## src/rtl/keypad_code_entry_pkg.sv

```systemverilog
// Shared types and constants for the keypad code-entry block: FSM states,
// special key codes and the width of the presented access code.
package keypad_code_entry_pkg;

  typedef enum logic [2:0] {
    ST_IDLE,
    ST_ENTRY,
    ST_CHECK,
    ST_OPEN,
    ST_LOCKOUT
  } state_t;

  localparam logic [3:0] KEY_CLEAR = 4'd10;
  localparam logic [3:0] KEY_ENTER = 4'd11;
  localparam int         CODE_W    = 12;

  function automatic int max3(input int a, input int b, input int c);
    int m;
    m = (a > b) ? a : b;
    return (m > c) ? m : c;
  endfunction

endpackage

```

## src/rtl/keypad_code_entry_interval_timer.sv

```systemverilog
// Loadable down-counter that stops at zero; shared by all timed states.
module interval_timer #(
  parameter int CNT_W = 8
) (
  input  logic             clk,
  input  logic             rst,
  input  logic             load,
  input  logic [CNT_W-1:0] load_val,
  output logic [CNT_W-1:0] value,
  output logic             done
);

  always_ff @(posedge clk or posedge rst) begin
    if (rst) begin
      value <= '0;
    end else if (load) begin
      value <= load_val;
    end else if (value != '0) begin
      value <= value - 1'b1;
    end
  end

  assign done = (value == '0);

endmodule

```

## src/rtl/keypad_code_entry.sv

```systemverilog
// Keypad code entry: collects up to three decimal digits, presents the code
// for a one-cycle check, then drives door release or a lockout alarm.
module keypad_code_entry
  import keypad_code_entry_pkg::*;
#(
  parameter int TIMEOUT_CYCLES   = 1000,
  parameter int DOOR_OPEN_CYCLES = 200,
  parameter int MAX_FAILS        = 3,
  parameter int LOCKOUT_CYCLES   = 5000
) (
  input  logic              clk,
  input  logic              rst,
  input  logic              key_valid,
  input  logic [3:0]        key_val,
  input  logic              door_granted,
  output logic [CODE_W-1:0] access_code,
  output logic              code_valid,
  output logic              door_open,
  output logic              alarm,
  output logic [1:0]        digit_cnt
);

  localparam int MAX_IV = max3(TIMEOUT_CYCLES, DOOR_OPEN_CYCLES, LOCKOUT_CYCLES);
  localparam int CNT_W  = $clog2(MAX_IV) + 1;
  localparam int FAIL_W = $clog2(MAX_FAILS + 1);

  localparam logic [CNT_W-1:0]  TIMEOUT_LD = CNT_W'(TIMEOUT_CYCLES - 1);
  localparam logic [CNT_W-1:0]  OPEN_LD    = CNT_W'(DOOR_OPEN_CYCLES - 1);
  localparam logic [CNT_W-1:0]  LOCK_LD    = CNT_W'(LOCKOUT_CYCLES - 1);
  localparam logic [FAIL_W-1:0] FAIL_LIMIT = FAIL_W'(MAX_FAILS);

  state_t            state;
  logic [9:0]        acc;
  logic [FAIL_W-1:0] fail_cnt;
  logic [FAIL_W-1:0] fail_next;

  logic              tmr_load;
  logic [CNT_W-1:0]  tmr_load_val;
  logic [CNT_W-1:0]  tmr_value;
  logic              tmr_done;

  logic is_digit;
  logic entry_live;
  logic digit_take;

  assign is_digit   = key_valid && (key_val <= 4'd9);
  // A key arriving on the expiry edge is dropped together with the entry.
  assign entry_live = (tmr_value != '0);
  assign digit_take = entry_live && is_digit && (digit_cnt != 2'd3);
  assign fail_next  = fail_cnt + 1'b1;

  interval_timer #(
    .CNT_W(CNT_W)
  ) u_timer (
    .clk     (clk),
    .rst     (rst),
    .load    (tmr_load),
    .load_val(tmr_load_val),
    .value   (tmr_value),
    .done    (tmr_done)
  );

  always_comb begin
    tmr_load     = 1'b0;
    tmr_load_val = '0;
    case (state)
      ST_IDLE: begin
        if (is_digit) begin
          tmr_load     = 1'b1;
          tmr_load_val = TIMEOUT_LD;
        end
      end
      ST_ENTRY: begin
        if (digit_take) begin
          tmr_load     = 1'b1;
          tmr_load_val = TIMEOUT_LD;
        end
      end
      ST_CHECK: begin
        if (door_granted) begin
          tmr_load     = 1'b1;
          tmr_load_val = OPEN_LD;
        end else if (fail_next == FAIL_LIMIT) begin
          tmr_load     = 1'b1;
          tmr_load_val = LOCK_LD;
        end
      end
      default: ;
    endcase
  end

  always_ff @(posedge clk or posedge rst) begin
    if (rst) begin
      state       <= ST_IDLE;
      acc         <= '0;
      digit_cnt   <= '0;
      fail_cnt    <= '0;
      access_code <= '0;
      code_valid  <= 1'b0;
      door_open   <= 1'b0;
      alarm       <= 1'b0;
    end else begin
      case (state)
        ST_IDLE: begin
          if (is_digit) begin
            acc       <= {6'b0, key_val};
            digit_cnt <= 2'd1;
            state     <= ST_ENTRY;
          end
        end
        ST_ENTRY: begin
          if (tmr_done) begin
            acc       <= '0;
            digit_cnt <= '0;
            state     <= ST_IDLE;
          end else if (key_valid && key_val == KEY_CLEAR) begin
            acc       <= '0;
            digit_cnt <= '0;
            state     <= ST_IDLE;
          end else if (key_valid && key_val == KEY_ENTER) begin
            access_code <= {2'b0, acc};
            code_valid  <= 1'b1;
            acc         <= '0;
            digit_cnt   <= '0;
            state       <= ST_CHECK;
          end else if (digit_take) begin
            acc       <= 10'(acc * 10'd10) + {6'b0, key_val};
            digit_cnt <= digit_cnt + 2'd1;
          end
        end
        ST_CHECK: begin
          code_valid <= 1'b0;
          if (door_granted) begin
            fail_cnt  <= '0;
            door_open <= 1'b1;
            state     <= ST_OPEN;
          end else if (fail_next == FAIL_LIMIT) begin
            fail_cnt <= fail_next;
            alarm    <= 1'b1;
            state    <= ST_LOCKOUT;
          end else begin
            fail_cnt <= fail_next;
            state    <= ST_IDLE;
          end
        end
        ST_OPEN: begin
          if (tmr_done) begin
            door_open <= 1'b0;
            state     <= ST_IDLE;
          end
        end
        ST_LOCKOUT: begin
          if (tmr_done) begin
            alarm    <= 1'b0;
            fail_cnt <= '0;
            state    <= ST_IDLE;
          end
        end
        default: state <= ST_IDLE;
      endcase
    end
  end

endmodule

```

## config.mk

```make
export PLATFORM = ihp-sg13g2
export DESIGN_NAME = keypad_code_entry
export DESIGN_NICKNAME = d
export VERILOG_FILES = /design/src/rtl/keypad_code_entry_pkg.sv /design/src/rtl/keypad_code_entry_interval_timer.sv /design/src/rtl/keypad_code_entry.sv
export SDC_FILE = /design/constraint.sdc
export NUM_CORES = 1
export LEC_CHECK = 0
export BUFFER_PORTS_ARGS = -buffer_cell sg13g2_buf_2
export CORE_ASPECT_RATIO = 0.6
export CORE_MARGIN = 20
export CORE_UTILIZATION = 23
export CTS_CLUSTER_DIAMETER = 100
export CTS_CLUSTER_SIZE = 6
export DETAILED_ROUTE_END_ITERATION = 6
export PLACE_DENSITY = 0.38
export SLEW_MARGIN = 20
export SYNTH_ARGS = -nofsm -noshare
export SYNTH_HDL_FRONTEND = slang
export SYNTH_HIERARCHICAL = 1
export SYNTH_SLANG_ARGS = --single-unit
```

## constraint.sdc

```tcl
create_clock -name clk -period 4.53 [get_ports clk]
set_clock_uncertainty 0.05 [all_clocks]
set_input_delay 0.453 -clock clk [delete_from_list [all_inputs] [get_ports clk]]
set_output_delay 0.453 -clock clk [all_outputs]
set_load 0.05 [all_outputs]
```

==> results of run 1 <==
-- logic make-up after synthesis --
family                 after synthesis  share of synthesized area [%]
AND/OR/NAND/NOR                    150                           25.5
other                                1                          0.138
XOR/XNOR                            27                           7.44
multiplexers                         8                           2.75
flip-flops                          44                           40.9
buffers and inverters               43                           6.20
AO/OA/AOI/OAI                       93                           17.0
-- layer usage --
metal   GRT usage (%)  part of all wire (%)  vias up
Metal3           8.75                    56       23
Metal4         0.0731                   1.3        0
Metal5              0                     0        -
Metal2           8.16                    42     1186
Metal1              -                     -     1383
-- metrics by stage --
step / hold slack [ns] / setup WS (ns) / cells / util (%) / total power, W
5_1_grt: 0.248 / 1.93 / 416 / 26.1 / 0.000806
4_1_cts: 0.235 / 2.16 / 416 / 26.1 / 0.000791
2_1_floorplan: 0.217 / 2.76 / 372 / - / 0.000521
3_3_place_gp: 0.222 / 2.10 / 403 / 25.0 / 0.000529
3_5_place_dp: 0.226 / 2.17 / 403 / 25.0 / 0.000529
6_report: 0.230 / 2.19 / 416 / 26.1 / 0.000786
-- report_power, final --
group | internal [W] | switching [W] | total (W)
clock | 0.000149 | 0.000112 | 0.000262
combinational | 0.00000660 | 0.0000147 | 0.0000213
sequential | 0.000503 | 0 | 0.000503
-- synthesized netlist by cell type (2+ instances only) --
library cell / instances
xnor2_1: 19
and3_1: 2
inv_1: 23
nor2_1: 18
nand3b_1: 4
nor4_1: 8
or2_1: 6
or3_1: 3
nor2b_1: 5
dfrbpq_1: 44
a21oi_2: 2
nand3_1: 15
nor3_1: 12
nand4_1: 6
nand2_1: 44
a22oi_1: 7
and2_1: 8
a21oi_1: 20
buf_4: 4
mux2_1: 8
a21o_1: 4
and4_1: 2
buf_2: 6
xor2_1: 8
o21ai_1: 57
nand2b_1: 13
a221oi_1: 3
buf_1: 8
-- critical path, cell delays in order, from the launching register on --
cell and delay, ns:
dfrbpq_1 0.24, nor4_2 0.18, nand3_1 0.31, nor2_1 0.41, nor2b_1 0.20, and2_1 0.14, and2_1 0.14, a21oi_2 0.14
buf_1 0.20, o21ai_1 0.08, a22oi_1 0.10, inv_1 0.04
-- cell type report --
cell class	count	area share (%)
Tie cell	7	0.882
Timing Repair Buffer	50	7.00
Clock inverter	4	0.378
Sequential cell	44	37.4
Multi-Input combinational cell	278	48.3
Inverter	24	2.30
Clock buffer	9	3.69
-- state kept, by name, summed over array words and instances (netlist names) --
register,flops
u_timer/value,14
acc,10
access_code,10
state,3
digit_cnt,2
fail_cnt,2
alarm,1
code_valid,1
door_open,1
-- worst max-delay path by stage --
stage / depth (start not counted) / start / slack (ns) / end
floorplan: 10 / key_val[2] / 2.76 / u_timer/value[0]
global placement: 9 / u_timer/value[7] / 2.10 / acc[3]
detailed placement: 11 / u_timer/value[7] / 2.17 / digit_cnt[1]
CTS: 11 / u_timer/value[7] / 2.16 / digit_cnt[1]
global route: 11 / u_timer/value[7] / 1.93 / digit_cnt[1]
finish: 11 / u_timer/value[8] / 2.19 / digit_cnt[1]
==> reports/qor.csv, run 1 <==
metric;value;unit
outcome;finished clean;
Synth Cell Area;5270;um^2
Arr. time, crit path;2.35;ns
clock root cell;buf_8;
most frequent cells in the layout;o21ai_1, nand2_1, dfrbpq_1;
H-tree levels;3;
Peak supply drop;0.00341;V
via count;2592;
Synth Warn #;4;
hpwl dp;9050;um
CP Capture Type;register;
net count reported at finish;422;
DIE HEIGHT;157;um
max-fanout violation count;0;
Tightest Hold Check Type;register to register;
port bufs;22;
CP Launch Type;register;
post-layout min period;2.34;ns
first-pass GRT wire length;18000;um
static leakage;1040;nW
worst slew pin tran;0.428;ns
DRC;0;
clock sink total;44;
share of layout cells above drive strength 1;9.13;%
worst hold path depth;2;
DRT iter0 DRCs;68;
full die area;37000;um^2
ys flop type;dfrbpq_1;
register area;2160;um^2
power per standard cell area;136;nW/um^2
Layout fillers;1564;
post-CTS setup buffers;0;
data required time of the critical path;4.54;ns
syn avg cell area;14.4;um^2
pins over their slew limit;0;
gr ovfl total;0;
Tap Count;0;
ant diodes;0;
max-capacitance violation count;0;
cell taking the most area after synthesis;dfrbpq_1;
Crit Path Max Fanout;8;
Seq cells post-synth;44;
Total Routing Usage GR;4.28;%
Worst Hold Endpoint;access_code[1];
CTS buffer count;9;
Wirelength per Cell;27.6;um
final setup vio count;0;
largest cells by area after synthesis;dfrbpq_1, o21ai_1, nand2_1;
Metal2 WL;4850;um
die width;235;um
multi-input logic area;2780;um^2
slew margin rel.;82.9;%
CP Class;register to register;
# hold bufs at CTS;0;
initial antenna violation count;0;
core area;22100;um^2
number of global-route vias before repair;2804;
R2R Setup Slk;2.19;ns
Netlist cell types;35;
iteration count of the initial detailed-routing pass;4;
area growth from synthesis to layout;9.23;%
share of the yosys chip area belonging to registers;40.9;%
largest net degree at the start of global routing;9;
Placed Instance Area;5520;um^2
gpl congestion;0.463;
FP Rows;30;
unrepaired setup endpoints after global routing;no;
r2r worst-path depth;11;
Metal3 Routed Length;6490;um
Design Area, Final;5760;um^2
post-CTS resize count;0;
DRT antenna net count;0;
worst flop-to-flop path endpoint;digit_cnt[1];
commonest non-fill, non-tap cell in the layout;o21ai_1;
synthesized instance count;366;
hold wc startpoint;access_code[1];
Initial Util;23.9;%
final worst-path cycle share;51.6;%
final wirelength;11500;um
Metal4 WL;147;um
final hold vios;0;
Clock transition at path regs;0.03;ns
Yosys top cell area share;40.9;%
number of vias per cell;6.23;
Fmax;428;MHz
CTS tree;done;
Ports;25;
TNS Setup;0;ns
worst flop-to-flop path startpoint;u_timer/value[8];
Longest Clk Path Bufs;2;
clock latency on the worst-skew pair;0.18;ns
Note: power is estimated with default switching activity, not from simulation.
==> inputs of run 2 (changes only) <==
--- a/config.mk
+++ b/config.mk
@@ -5,6 +5,7 @@
 export SDC_FILE = /design/constraint.sdc
 export NUM_CORES = 1
 export LEC_CHECK = 0
+export ABC_AREA = 1
 export BUFFER_PORTS_ARGS = -buffer_cell sg13g2_buf_2
 export CORE_ASPECT_RATIO = 0.6
 export CORE_MARGIN = 20
@@ -12,7 +13,7 @@
 export CTS_CLUSTER_DIAMETER = 100
 export CTS_CLUSTER_SIZE = 6
 export DETAILED_ROUTE_END_ITERATION = 6
-export PLACE_DENSITY = 0.38
+export PLACE_DENSITY = 0.4
 export SLEW_MARGIN = 20
 export SYNTH_ARGS = -nofsm -noshare
 export SYNTH_HDL_FRONTEND = slang
==> constraint.sdc (replaced) <==
create_clock -name clk -period 2.04 [get_ports clk]
set_clock_uncertainty 0.05 [all_clocks]
set_input_delay 0.204 -clock clk [delete_from_list [all_inputs] [get_ports clk]]
set_output_delay 0.204 -clock clk [all_outputs]
set_load 0.05 [all_outputs]
==> reports/qor.csv, run 2 <==
metric;value;unit;change
area growth from synthesis to layout;17.8;%;was 9.23%
number of vias per cell;5.58;;was 6.23
worst flop-to-flop path endpoint;u_timer/value[2];;was digit_cnt[1]
FP Rows;28;;was 30
pins over their slew limit;0;;unchanged
max-capacitance violation count;0;;unchanged
hpwl dp;7950;um;was 9050 um
final wirelength;10200;um;was 11500 um
share of the yosys chip area belonging to registers;45.0;%;was 40.9%
Yosys top cell area share;45.0;%;was 40.9%
Tightest Hold Check Type;input port to register;;was register to register
Clock transition at path regs;0.03;ns;about the same
Longest Clk Path Bufs;2;;unchanged
Post-synth top cells;nand2_1, inv_1, dfrbpq_1, o21ai_1, nand3_1;;was o21ai_1, dfrbpq_1, nand2_1, inv_1, a21oi_1
Seq cells post-synth;44;;unchanged
share of layout cells above drive strength 1;14.6;%;was 9.13%
DRC;0;;unchanged
commonest non-fill, non-tap cell in the layout;nand2_1;;was o21ai_1
gpl congestion;0.473;;was 0.463
CP Class;register to register;;unchanged
Fmax;493;MHz;was 428 MHz
ant diodes;0;;unchanged
CTS tree;done;;unchanged
CP Capture Type;register;;unchanged
first-pass GRT wire length;15600;um;was 18000 um
iteration count of the initial detailed-routing pass;4;;unchanged
initial antenna violation count;0;;unchanged
port bufs;22;;unchanged
core area;19700;um^2;was 22100 um^2
DIE HEIGHT;152;um;was 157 um
outcome;finished clean;;unchanged
Critical Path Sink;u_timer/value[2];;was digit_cnt[1]
power per standard cell area;708;nW/um^2;was 136 nW/um^2
number of global-route vias before repair;2508;;was 2804
data required time of the critical path;2.05;ns;was 4.54 ns
slew margin rel.;84.7;%;was 82.9%
PnR worst setup slack;0.0131;ns;was 2.19 ns
Layout fillers;1355;;was 1564
Initial Util;24.4;%;was 23.9%
DRT iter0 DRCs;85;;was 68
max reg flops;14;;unchanged
Synth Cell Area;4790;um^2;was 5270 um^2
Tap Count;0;;unchanged
Top reg by flops;u_timer/value;;unchanged
DRT antenna net count;0;;unchanged
max-fanout violation count;0;;unchanged
via count;2439;;was 2592
Wirelength per Cell;23.4;um;was 27.6 um
total power;0.00400;W;was 0.000786 W
Peak supply drop;0.00675;V;was 0.00341 V
gr ovfl total;0;;unchanged
r2r worst-path depth;25;;was 11
ys flop type;dfrbpq_1;;unchanged
most frequent cells in the layout;nand2_1, inv_1, buf_1;;was o21ai_1, nand2_1, dfrbpq_1
synthesized instance count;352;;was 366
Ports;25;;unchanged
final hold vios;0;;unchanged
CTS buffer count;9;;unchanged
top flop regs;u_timer/value x14, acc x10, access_code x10;;unchanged
Critical path origin;u_timer/value[0];;was u_timer/value[8]
cell taking the most area after synthesis;dfrbpq_1;;unchanged
Total Routing Usage GR;4.00;%;was 4.28%
R2R Setup Slk;0.01;ns;was 2.19 ns
static leakage;895;nW;was 1040 nW
H-tree levels;3;;unchanged
Arr. time, crit path;2.04;ns;was 2.35 ns
largest net degree at the start of global routing;9;;unchanged
Synth Warn #;4;;unchanged
Place WS;0.0400;ns;was 2.17 ns
syn avg cell area;13.6;um^2;was 14.4 um^2
clock root cell;buf_8;;unchanged
Crit Path Max Fanout;4;;was 8
worst flop-to-flop path startpoint;u_timer/value[0];;was u_timer/value[8]
Netlist cell types;32;;was 35
clock latency on the worst-skew pair;0.18;ns;about the same
net count reported at finish;443;;was 422
largest cells by area after synthesis;dfrbpq_1, nand2_1, o21ai_1;;was dfrbpq_1, o21ai_1, nand2_1
most common cell in the synthesized netlist;nand2_1;;was o21ai_1
unrepaired setup endpoints after global routing;yes;;was no
full die area;34400;um^2;was 37000 um^2
clock sink total;44;;unchanged
post-layout min period;2.03;ns;was 2.34 ns
die width;226;um;was 235 um
final worst-path cycle share;99.4;%;was 51.6%
final setup vio count;0;;unchanged
CP Launch Type;register;;unchanged
worst slew pin tran;0.384;ns;was 0.428 ns
==> run 2: changes by cell type in the layout (fill, tap and decap cells not counted), sizes merged, moves of 4 or more <==
| cell | delta |
|---|---|
| buf | +25 |
| nand2 | +42 |
| or2 | -6 |
| inv | +34 |
| nor3 | -5 |
| nor4 | -4 |
| mux2 | -6 |
| nand3 | +5 |
| a22oi | -4 |
| o21ai | -24 |
| xnor2 | -7 |
| and2 | -7 |
==> run 2: how the worst min path moves through the flow <==
stage,startpoint,endpoint,slack (ns),depth (start not counted)
6_report,key_val[0],acc[0],0.18,3
2_1_floorplan,acc[9],acc[9],0.22,2
3_3_place_gp,access_code[6],access_code[6],0.23,2
3_5_place_dp,access_code[7],access_code[7],0.23,2
5_1_grt,key_val[0],acc[0],0.17,3
4_1_cts,key_val[0],acc[0],0.17,3
==> run 2: power by group <==
| group | total [W] | switching (W) | internal, W |
|---|---|---|---|
| Combinational | 0.00161 | 0.000953 | 0.000654 |
| Clock | 0.000572 | 0.000241 | 0.000330 |
| Sequential | 0.00182 | 0.000196 | 0.00162 |
| Total | 0.00400 | 0.00139 | 0.00261 |
==> run 2: kinds of logic after synthesis <==
kind of cell	synth area share (%)
and+or+nand+nor	28.4
buffers and inverters	8.52
AOI/OAI and AO/OA	11.8
DFF	45.0
xor gates and xnor gates	5.45
muxes	0.757
other	0.151
==> run 2: worst max-delay path, stage by stage (launching register included) <==
cell	delay [ns]
dfrbpq_2	0.20
buf_1	0.08
buf_1	0.07
buf_1	0.07
buf_1	0.07
buf_1	0.07
buf_1	0.07
buf_1	0.06
buf_1	0.06
buf_1	0.06
buf_1	0.06
buf_1	0.07
buf_1	0.07
buf_1	0.06
buf_1	0.06
buf_1	0.06
buf_1	0.06
buf_1	0.07
buf_1	0.07
buf_1	0.07
buf_1	0.06
buf_1	0.07
o21ai_1	0.08
a21oi_1	0.08
nand2_1	0.07
nand2_1	0.04
==> run 2: what timing repair did <==
action / in CTS / in global routing
resized for setup: 0 / 12
endpoints found under the setup margin: 0 / 28
setup buffers: 0 / 30
hold buffers: 0 / 0
==> run 2: routing by layer <==
metal,part of all wire [%],up-vias,wire (um),GRT usage (%)
Metal5,0,-,0,0
Metal4,1.4,0,143,0
Metal3,57,20,5810,8.49
Metal2,42,1105,4290,7.32
Metal1,-,1314,-,-
==> run 2: final cells by class <==
| type | instances | area [um^2] | share of cell area, % |
|---|---|---|---|
| Clock buffer | 9 | 212 | 3.76 |
| Clock inverter | 4 | 21.8 | 0.386 |
| Inverter | 58 | 330 | 5.85 |
| Multi-Input combinational cell | 240 | 2250 | 39.8 |
| Sequential cell | 44 | 2160 | 38.2 |
| Tie cell | 7 | 50.8 | 0.900 |
| Timing Repair Buffer | 75 | 624 | 11.1 |
==> run 2: through the flow <==
stage | utilization (%) | hold slack, ns | cells | TNS, ns | area, um^2
after floorplan | - | 0.221 | 358 | 0 | 4840
after global placement | 26.2 | 0.228 | 394 | 0 | 5150
after detailed placement | 26.2 | 0.231 | 394 | 0 | 5150
after CTS | 27.4 | 0.170 | 407 | 0 | 5390
after global routing | 28.7 | 0.174 | 437 | -0.285 | 5650
final | 28.7 | 0.182 | 437 | 0 | 5650
==> inputs of run 3 (changes only) <==
--- a/config.mk
+++ b/config.mk
@@ -7,7 +7,7 @@
 export LEC_CHECK = 0
 export ABC_AREA = 1
 export BUFFER_PORTS_ARGS = -buffer_cell sg13g2_buf_2
-export CORE_ASPECT_RATIO = 0.6
+export CORE_ASPECT_RATIO = 2
 export CORE_MARGIN = 20
 export CORE_UTILIZATION = 23
 export CTS_CLUSTER_DIAMETER = 100
==> reports/qor.csv, run 3 (synthesized netlist as in run 2, its figures left out) <==
metric;value;unit;change
CP Capture Type;register;;unchanged
CP Launch Type;register;;unchanged
Initial Util;23.5;%;was 24.4%
Wirelength per Cell;26.4;um;was 23.4 um
unrepaired setup endpoints after global routing;yes;;unchanged
worst hold path depth;3;;unchanged
iteration count of the initial detailed-routing pass;4;;unchanged
gr ovfl total;0;;unchanged
CTS buffer count;9;;unchanged
worst flop-to-flop path startpoint;u_timer/value[0];;unchanged
clock root cell;buf_8;;unchanged
H-tree levels;3;;unchanged
Top reg by flops;u_timer/value;;unchanged
total power;0.00389;W;was 0.00400 W
final hold vios;0;;unchanged
Metal3 Routed Length;3560;um;was 5810 um
DIE HEIGHT;244;um;was 152 um
r2r worst-path depth;16;;was 25
top flop regs;u_timer/value x14, acc x10, access_code x10;;unchanged
R2R Setup Slk;0.19;ns;was 0.01 ns
Placed Instance Area;5140;um^2;was 5150 um^2
share of layout cells above drive strength 1;13.6;%;was 14.6%
worst slew pin tran;0.411;ns;was 0.384 ns
net count reported at finish;424;;was 443
max-fanout violation count;0;;unchanged
first-pass GRT wire length;16700;um;was 15600 um
final setup vio count;0;;unchanged
number of vias per cell;5.71;;was 5.58
final wirelength;11000;um;was 10200 um
DRT iter0 DRCs;99;;was 85
FP Rows;53;;was 28
slew margin rel.;83.6;%;was 84.7%
Tightest Hold Check Type;input port to register;;unchanged
full die area;34700;um^2;was 34400 um^2
gpl congestion;0.509;;was 0.473
final worst-path cycle share;90.5;%;was 99.4%
# hold bufs at CTS;0;;unchanged
Design Area, Final;5470;um^2;was 5650 um^2
Metal2 WL;7380;um;was 4290 um
power per standard cell area;710;nW/um^2;was 708 nW/um^2
die width;142;um;was 226 um
CTS tree;done;;unchanged
Peak supply drop;0.00468;V;was 0.00675 V
Metal4 WL;107;um;was 143 um
data required time of the critical path;2.04;ns;was 2.05 ns
Critical path origin;u_timer/value[0];;unchanged
via count;2387;;was 2439
non-filler cells, final;418;;was 437
worst flop-to-flop path endpoint;acc[8];;was u_timer/value[2]
DRT antenna net count;0;;unchanged
Clock transition at path regs;0.03;ns;about the same
initial antenna violation count;0;;unchanged
commonest non-fill, non-tap cell in the layout;nand2_1;;unchanged
hpwl dp;9010;um;was 7950 um
core area;20400;um^2;was 19700 um^2
post-layout min period;1.85;ns;was 2.03 ns
Fmax;541;MHz;was 493 MHz
clock sink total;44;;unchanged
max-capacitance violation count;0;;unchanged
Arr. time, crit path;1.85;ns;was 2.04 ns
area growth from synthesis to layout;14.2;%;was 17.8%
pins over their slew limit;0;;unchanged
port bufs;22;;unchanged
Total Routing Usage GR;4.62;%;was 4.00%
DRC;0;;unchanged
Placed Cells;396;;was 394
Longest Clk Path Bufs;2;;unchanged
most frequent cells in the layout;nand2_1, inv_1, dfrbpq_1;;was nand2_1, inv_1, buf_1
max reg flops;14;;unchanged
Crit Path Max Fanout;7;;was 4
number of global-route vias before repair;2333;;was 2508
largest net degree at the start of global routing;9;;unchanged
CP Class;register to register;;unchanged
hold wc startpoint;key_val[0];;unchanged
Layout fillers;1473;;was 1355
Ports;25;;unchanged
clock latency on the worst-skew pair;0.18;ns;about the same
Worst Hold Endpoint;acc[0];;unchanged
static leakage;939;nW;was 895 nW
outcome;finished clean;;unchanged
Tap Count;0;;unchanged
ant diodes;0;;unchanged
run 3: critical path, cell delays in order, from the launching register on:
cell	delay (ns)
dfrbpq_1	0.19
nor2_2	0.08
nand4_1	0.17
nor3_2	0.14
nand4_1	0.18
nor3_2	0.13
nand3b_1	0.13
inv_1	0.06
nor2_1	0.07
nand2_2	0.05
inv_2	0.05
nand2_1	0.05
nand2_2	0.06
nor2_2	0.08
buf_8	0.09
nand3_1	0.08
o21ai_1	0.04
run 3: worst max-delay path by stage:
stage,endpoint,slack (ns),depth (start not counted)
4_1_cts,acc[2],0.09,15
3_3_place_gp,acc[2],0.20,15
2_1_floorplan,digit_cnt[1],0.18,16
6_report,acc[8],0.19,16
3_5_place_dp,acc[2],0.13,15
5_1_grt,digit_cnt[1],-0.01,16
run 3: power breakdown:
part | switching [W] | internal, W
logic | 0.000920 | 0.000559
registers | 0.000215 | 0.00162
clock network | 0.000239 | 0.000330
run 3: layout make-up:
type                            count  area [um^2]  share of cell area [%]
Multi-Input combinational cell    240         2230                    40.7
Sequential cell                    44         2160                    39.4
Timing Repair Buffer               56          474                    8.66
Inverter                           58          327                    5.97
Clock buffer                        9          212                    3.88
Tie cell                            7         50.8                   0.929
Clock inverter                      4         21.8                   0.398
run 3: through the flow:
stage                     hold WS [ns]  worst slack [ns]  TNS, ns  util (%)
final                            0.186             0.193        0      26.8
after global routing             0.180           -0.0136  -0.0202      26.8
after CTS                        0.173            0.0943        0      26.3
after detailed placement         0.234             0.127        0      25.2
after global placement           0.230             0.199        0      25.2
after floorplan                  0.221             0.178        0         -
run 3: what timing repair did:
action / CTS / global route
endpoints found under the setup margin: 0 / 15
gates resized for setup: 0 / 6
setup buffers: 0 / 9
run 3: metal layers:
layer / part of all wire [%] / GRT usage, % / vias to the layer above
Metal5: 0 / 0 / -
Metal2: 67 / 14.1 / 1067
Metal4: 0.97 / 0 / 0
Metal1: - / - / 1289
Metal3: 32 / 5.42 / 31
